==> src/rtl/counter_pkg.sv <==
// Shared mode and direction encodings for the event/interval counter.
package counter_pkg;

  typedef enum logic [1:0] {
    MODE_WRAP    = 2'd0,
    MODE_SAT     = 2'd1,
    MODE_ONESHOT = 2'd2
  } mode_e;

  localparam logic DIR_UP   = 1'b1;
  localparam logic DIR_DOWN = 1'b0;

endpackage

==> src/rtl/counter_prescaler.sv <==
// Enable-gated prescaler: ticks once every i_div+1 enabled cycles.
module counter_prescaler #(
  parameter int unsigned PRESCALE_W = 4
) (
  input  logic                  clk,
  input  logic                  resetn,
  input  logic                  i_enable,
  input  logic                  i_sync_clr,
  input  logic [PRESCALE_W-1:0] i_div,
  output logic                  o_tick
);

  logic [PRESCALE_W-1:0] pre_q, pre_d;

  // >= so that lowering i_div below the running count ticks on the next enabled cycle.
  assign o_tick = i_enable && !i_sync_clr && (pre_q >= i_div);

  always_comb begin
    pre_d = pre_q;
    if (i_sync_clr) begin
      pre_d = '0;
    end else if (o_tick) begin
      pre_d = '0;
    end else if (i_enable) begin
      pre_d = pre_q + 1'b1;
    end
  end

  always_ff @(posedge clk or negedge resetn) begin
    if (!resetn) begin
      pre_q <= '0;
    end else begin
      pre_q <= pre_d;
    end
  end

endmodule

==> src/rtl/counter_mode_ctl.sv <==
// Up/down counter with runtime limit, prescaler and wrap/saturate/one-shot modes.
module counter_mode_ctl
  import counter_pkg::*;
#(
  parameter int unsigned WIDTH      = 8,
  parameter int unsigned PRESCALE_W = 4,
  parameter int unsigned RESET_VAL  = 0
) (
  input  logic                  clk,
  input  logic                  resetn,
  input  logic                  i_enable,
  input  logic                  i_clear,
  input  logic                  i_load,
  input  logic [WIDTH-1:0]      i_load_val,
  input  logic                  i_dir,
  input  logic [1:0]            i_mode,
  input  logic [WIDTH-1:0]      i_limit,
  input  logic [PRESCALE_W-1:0] i_prescale,
  output logic [WIDTH-1:0]      o_count,
  output logic                  o_tc,
  output logic                  o_wrap,
  output logic                  o_done
);

  localparam logic [WIDTH-1:0] ResetVal = WIDTH'(RESET_VAL);

  logic [WIDTH-1:0] count_q, count_d;
  logic             tc_q, tc_d;
  logic             wrap_q, wrap_d;
  logic             done_q, done_d;
  logic             tick;
  logic             is_sat, is_oneshot, is_wrap;
  logic [WIDTH-1:0] term;

  counter_prescaler #(
    .PRESCALE_W(PRESCALE_W)
  ) u_prescaler (
    .clk       (clk),
    .resetn    (resetn),
    .i_enable  (i_enable),
    .i_sync_clr(i_clear | i_load),
    .i_div     (i_prescale),
    .o_tick    (tick)
  );

  // Reserved mode 3 falls through to wrap behaviour.
  assign is_sat     = (i_mode == MODE_SAT);
  assign is_oneshot = (i_mode == MODE_ONESHOT);
  assign is_wrap    = !is_sat && !is_oneshot;
  assign term       = (i_dir == DIR_UP) ? i_limit : '0;

  always_comb begin
    count_d = count_q;
    tc_d    = 1'b0;
    wrap_d  = 1'b0;
    done_d  = done_q;
    if (i_clear) begin
      count_d = ResetVal;
      done_d  = 1'b0;
    end else if (i_load) begin
      count_d = (i_load_val > i_limit) ? i_limit : i_load_val;
      done_d  = 1'b0;
    end else if (tick && !(is_oneshot && done_q)) begin
      if (i_dir == DIR_UP) begin
        if (count_q >= i_limit) begin
          if (is_wrap) begin
            count_d = '0;
            wrap_d  = 1'b1;
          end else if (count_q > i_limit) begin
            count_d = i_limit;
          end
        end else begin
          count_d = count_q + 1'b1;
        end
      end else begin
        if (count_q == '0) begin
          if (is_wrap) begin
            count_d = i_limit;
            wrap_d  = 1'b1;
          end
        end else begin
          count_d = count_q - 1'b1;
        end
      end
      // Terminal pulse only when the step actually moved onto the terminal value.
      tc_d = (count_d != count_q) && (count_d == term);
      if (is_oneshot && tc_d) begin
        done_d = 1'b1;
      end
    end
  end

  always_ff @(posedge clk or negedge resetn) begin
    if (!resetn) begin
      count_q <= ResetVal;
      tc_q    <= 1'b0;
      wrap_q  <= 1'b0;
      done_q  <= 1'b0;
    end else begin
      count_q <= count_d;
      tc_q    <= tc_d;
      wrap_q  <= wrap_d;
      done_q  <= done_d;
    end
  end

  assign o_count = count_q;
  assign o_tc    = tc_q;
  assign o_wrap  = wrap_q;
  assign o_done  = done_q;

endmodule

==> config.mk <==
export PLATFORM = ihp-sg13g2
export DESIGN_NAME = counter_mode_ctl
export DESIGN_NICKNAME = d
export VERILOG_FILES = /design/src/rtl/counter_pkg.sv /design/src/rtl/counter_prescaler.sv /design/src/rtl/counter_mode_ctl.sv
export SDC_FILE = /design/constraint.sdc
export NUM_CORES = 1
export LEC_CHECK = 0
export ABC_AREA = 1
export BUFFER_PORTS_ARGS = -buffer_cell sg13g2_buf_2
export CELL_PAD_IN_SITES_DETAIL_PLACEMENT = 0
export CELL_PAD_IN_SITES_GLOBAL_PLACEMENT = 1
export CORE_MARGIN = 24
export CORE_UTILIZATION = 39
export DETAILED_ROUTE_END_ITERATION = 6
export GPL_ROUTABILITY_DRIVEN = 0
export GPL_TIMING_DRIVEN = 0
export PLACE_DENSITY_LB_ADDON = 0.1
export SYNTH_ARGS = -nofsm -noshare
export SYNTH_HDL_FRONTEND = slang
export SYNTH_HIERARCHICAL = 1
export SYNTH_SLANG_ARGS = --single-unit
==> constraint.sdc <==
create_clock -name clk -period 1.5 [get_ports clk]
set_input_delay 0.075 -clock clk [delete_from_list [all_inputs] [get_ports clk]]
set_output_delay 0.075 -clock clk [all_outputs]
set_load 0.005 [all_outputs]
==> out/results.txt <==
Global-route wire length before repair: 17.6 mm
Beginning of the critical path: o_count[4]$_DFFE_PN0P_
Cell Chain, Critical Path: buf_8 -> nor2_1 -> nor2_1 -> nand2_2 -> buf_1 -> nor3_2 -> nor2_2 -> nand3_1 -> buf_4 -> buf_16 -> nand2_2 -> buf_8 -> nor2_2 -> nand2_2 -> nand2_2 -> buf_1 -> nand3_1 -> nand2_1 -> nand2_1 -> nor3_2 -> nand2_2 -> nand3_1 -> a21oi_1
Critical Path Sink Type: flip-flop
R2R Path End: o_done$_DFFE_PN0P_
# IOs: 39
Area contributors post-synth: dfrbpq_1 (18%), nand2_1 (17%), nor2_1 (13%), nand3_1 (7.5%), inv_1 (5.0%)
Reg-to-reg startpoint: o_count[4]$_DFFE_PN0P_
Max-cap violation count: 0
Slowest stage cell on the critical path: dfrbpq_2
Core area: 9950 µm²
Cell-internal power: 1.05 mW
Post-route cell area: 5000 µm²
Worst Hold Class: in -> reg
Max incr delay on CP: 0.20 ns
Peak supply drop: 3740 µV
Die Width: 149 µm
Wire length per cell: 22.4 µm
Startpoint types: flip-flop
Area grow syn2layout: 24.9%
Switching pwr: 575 µW
Cell Area, Synth: 4010 µm²
Layout cell share with drive strength beyond 1: 27.4%
Most common cell after layout, fill and taps aside: nand2_1
CP bufs+invs: 6
Avg Vias per Cell: 5.64
Fin nets: 516
Largest net degree at the start of global routing: 9
Antenna violations before repair: 0
Via count: 2758
CP top delay family: simple AND/OR/NAND/NOR gates
Share of power burned in registers: 37.6%
Slew Viols, Final: 0
Wl on Metal2: 5.65 mm
Fmax: 516 MHz
TritonCTS Buffers: 5
Worst Path Required: 1.57 ns
Critical path fanouts, max: 8
Yosys reg bits: 15
Drt first pass iters: 4
Final Hold Viols: 0
DR iter-0 viols: 137
Site row count: 26
DP Area: 4440 µm²
Leading area contributor after synthesis: dfrbpq_1
Max-fanout violation count: 0
Worst Tran Pin Value: 0.267 ns
Syn_nets: 424
Failing checks: setup timing
Clock latency on the worst-skew pair: 0.19 ns
Power, Total: 1.62 mW
Yosys warning count: 4
DRT Wirelength: 11.0 mm
Most frequent cells in the layout: nand2_1 (76), nor2_1 (56), buf_1 (55), buf_2 (37)
Flop2flop setup slack: -0.44 ns
Fin worst setup slack: -0.439 ns
Pwr Density: 324 nW/µm²
Syn avg cell area: 10.1 µm²
Status: complete, but fails checks
# Taps: 0
Clock Sinks: 15
Top Metal Used: Metal5
Clk pwr share: 15.8%
Logic pwr share: 46.6%
Switching Fraction: 35.4%
Dominant synthesized flop cell: dfrbpq_1
CP arrival: 2.00 ns
Fin crit share: 129%
Cell variety after synth: 27
Number of global-route vias before repair: 2680
Critical path class: reg -> reg
Die Footprint: 22300 µm²
Total gr overflow: 0
Metal4 Wirelength: 719 µm
CTS H-tree depth: 2
Final Critical Period: 1.94 ns
CP endpoint: o_done$_DFFE_PN0P_
CTS tree: done
Cells after synthesis: 396
Final setup fails: 10
Register area share after synthesis: 18.3%
Clock Tree Buf Depth: 2
Antenna-violating nets left: 0
Fin Hold WS: 0.133 ns
Most frequent CP cell: nand2_2
All-Layer GR Usage: 7.03%
Levels on crit path: 23
Clk_skew: 0.00782 ns
Unrepaired setup endpoints after global routing: yes
DRC errors left: 0
N_diodes: 0
Leakage: 324 nW
Port Buffers: 35
Area share of the largest cell type after synthesis: 18.3%
Clock Root Buffer: buf_4
Die Ht: 149 µm
Detailed placer's ending HPWL: 8.69 mm
Initial Util: 40.3%
Finished Core Util: 50.3%
Relative slew slack: 89.3%
R2R cell count: 23
Metal3 WL: 4.57 mm
Worst-path clk slew: 0.04 ns
[how the worst min path moves through the flow]
stage                                        end           start  cells after the start
final                         o_done$_DFFE_PN0P_       i_mode[0]                      4
after detailed placement                    o_tc  o_tc$_DFF_PN0_                      1
after global routing          o_done$_DFFE_PN0P_       i_mode[0]                      4
after CTS                     o_done$_DFFE_PN0P_       i_mode[0]                      4
after floorplan           o_count[0]$_DFFE_PN0P_          resetn                      0
after global placement                      o_tc  o_tc$_DFF_PN0_                      1
[logic make-up after synthesis]
| family | count (synthesis) | synth area share [%] |
|---|---|---|
| AND/OR/NAND/NOR | 257 | 52.2 |
| buffers and inverters | 59 | 11.9 |
| AO/OA/AOI/OAI | 50 | 12.1 |
| XOR/XNOR | 15 | 5.43 |
| flip-flops | 15 | 18.3 |
[sequential cells by signal (all words and copies together) (netlist names)]
signal and flops:
o_count 8, o_done 1, o_tc 1, o_wrap 1, u_prescaler/pre_q 4
[synthesized netlist by cell type, drive strengths merged, types with 3 or more instances]
| library cell | instances |
|---|---|
| nand3 | 33 |
| buf | 14 |
| nor2b | 4 |
| nand2b | 5 |
| inv | 45 |
| xnor2 | 12 |
| xor2 | 3 |
| dfrbpq | 15 |
| a22oi | 10 |
| a21oi | 22 |
| nor3 | 17 |
| o21ai | 16 |
| nor2 | 80 |
| nand2 | 112 |
[power by group through the flow]
stage	Clock, mW	Sequential, mW	Combinational [mW]
floorplan	0	0.608	0.439
global route	0.301	0.612	0.844
detailed placement	0	0.614	0.621
CTS	0.271	0.607	0.736
global placement	0	0.614	0.606
finish	0.257	0.609	0.755
[through the flow]
stage / std cells / TNS (ns) / setup WS (ns)
after floorplan: 396 / -0.144 / -0.0797
after global placement: 431 / -2.51 / -0.452
after detailed placement: 445 / -6.25 / -0.830
after CTS: 483 / -2.32 / -0.446
after global routing: 489 / -4.22 / -0.610
final: 489 / -2.53 / -0.439
[worst min-delay path, cell delays in order]
cell     delay (ns)
buf_2          0.07
nor3_1         0.04
nand3_1        0.04
a21oi_1        0.05
[timing repair]
action                                  in CTS  in global routing
gates resized for setup                     43                 12
endpoints found under the setup margin      11                 11
setup buffers                               32                 11
pin swaps                                   25                 31
hold buffers                                 0                  0
[final cells by class]
cell class	count	area (µm²)
Clock buffer	7	87.1
Sequential cell	15	749
Fill cell	669	4950
Timing Repair Buffer	86	762
Inverter	45	274
Clock inverter	1	5.44
Buffer	13	183
Multi-Input combinational cell	322	2940
[layer usage]
metal / GRT usage, % / up-vias
Metal3: 10.4 / 94
Metal4: 0.104 / 5
Metal2: 18.6 / 1196
Metal1: - / 1463
Metal5: 0 / -
Note: power is estimated with default switching activity, not from simulation.
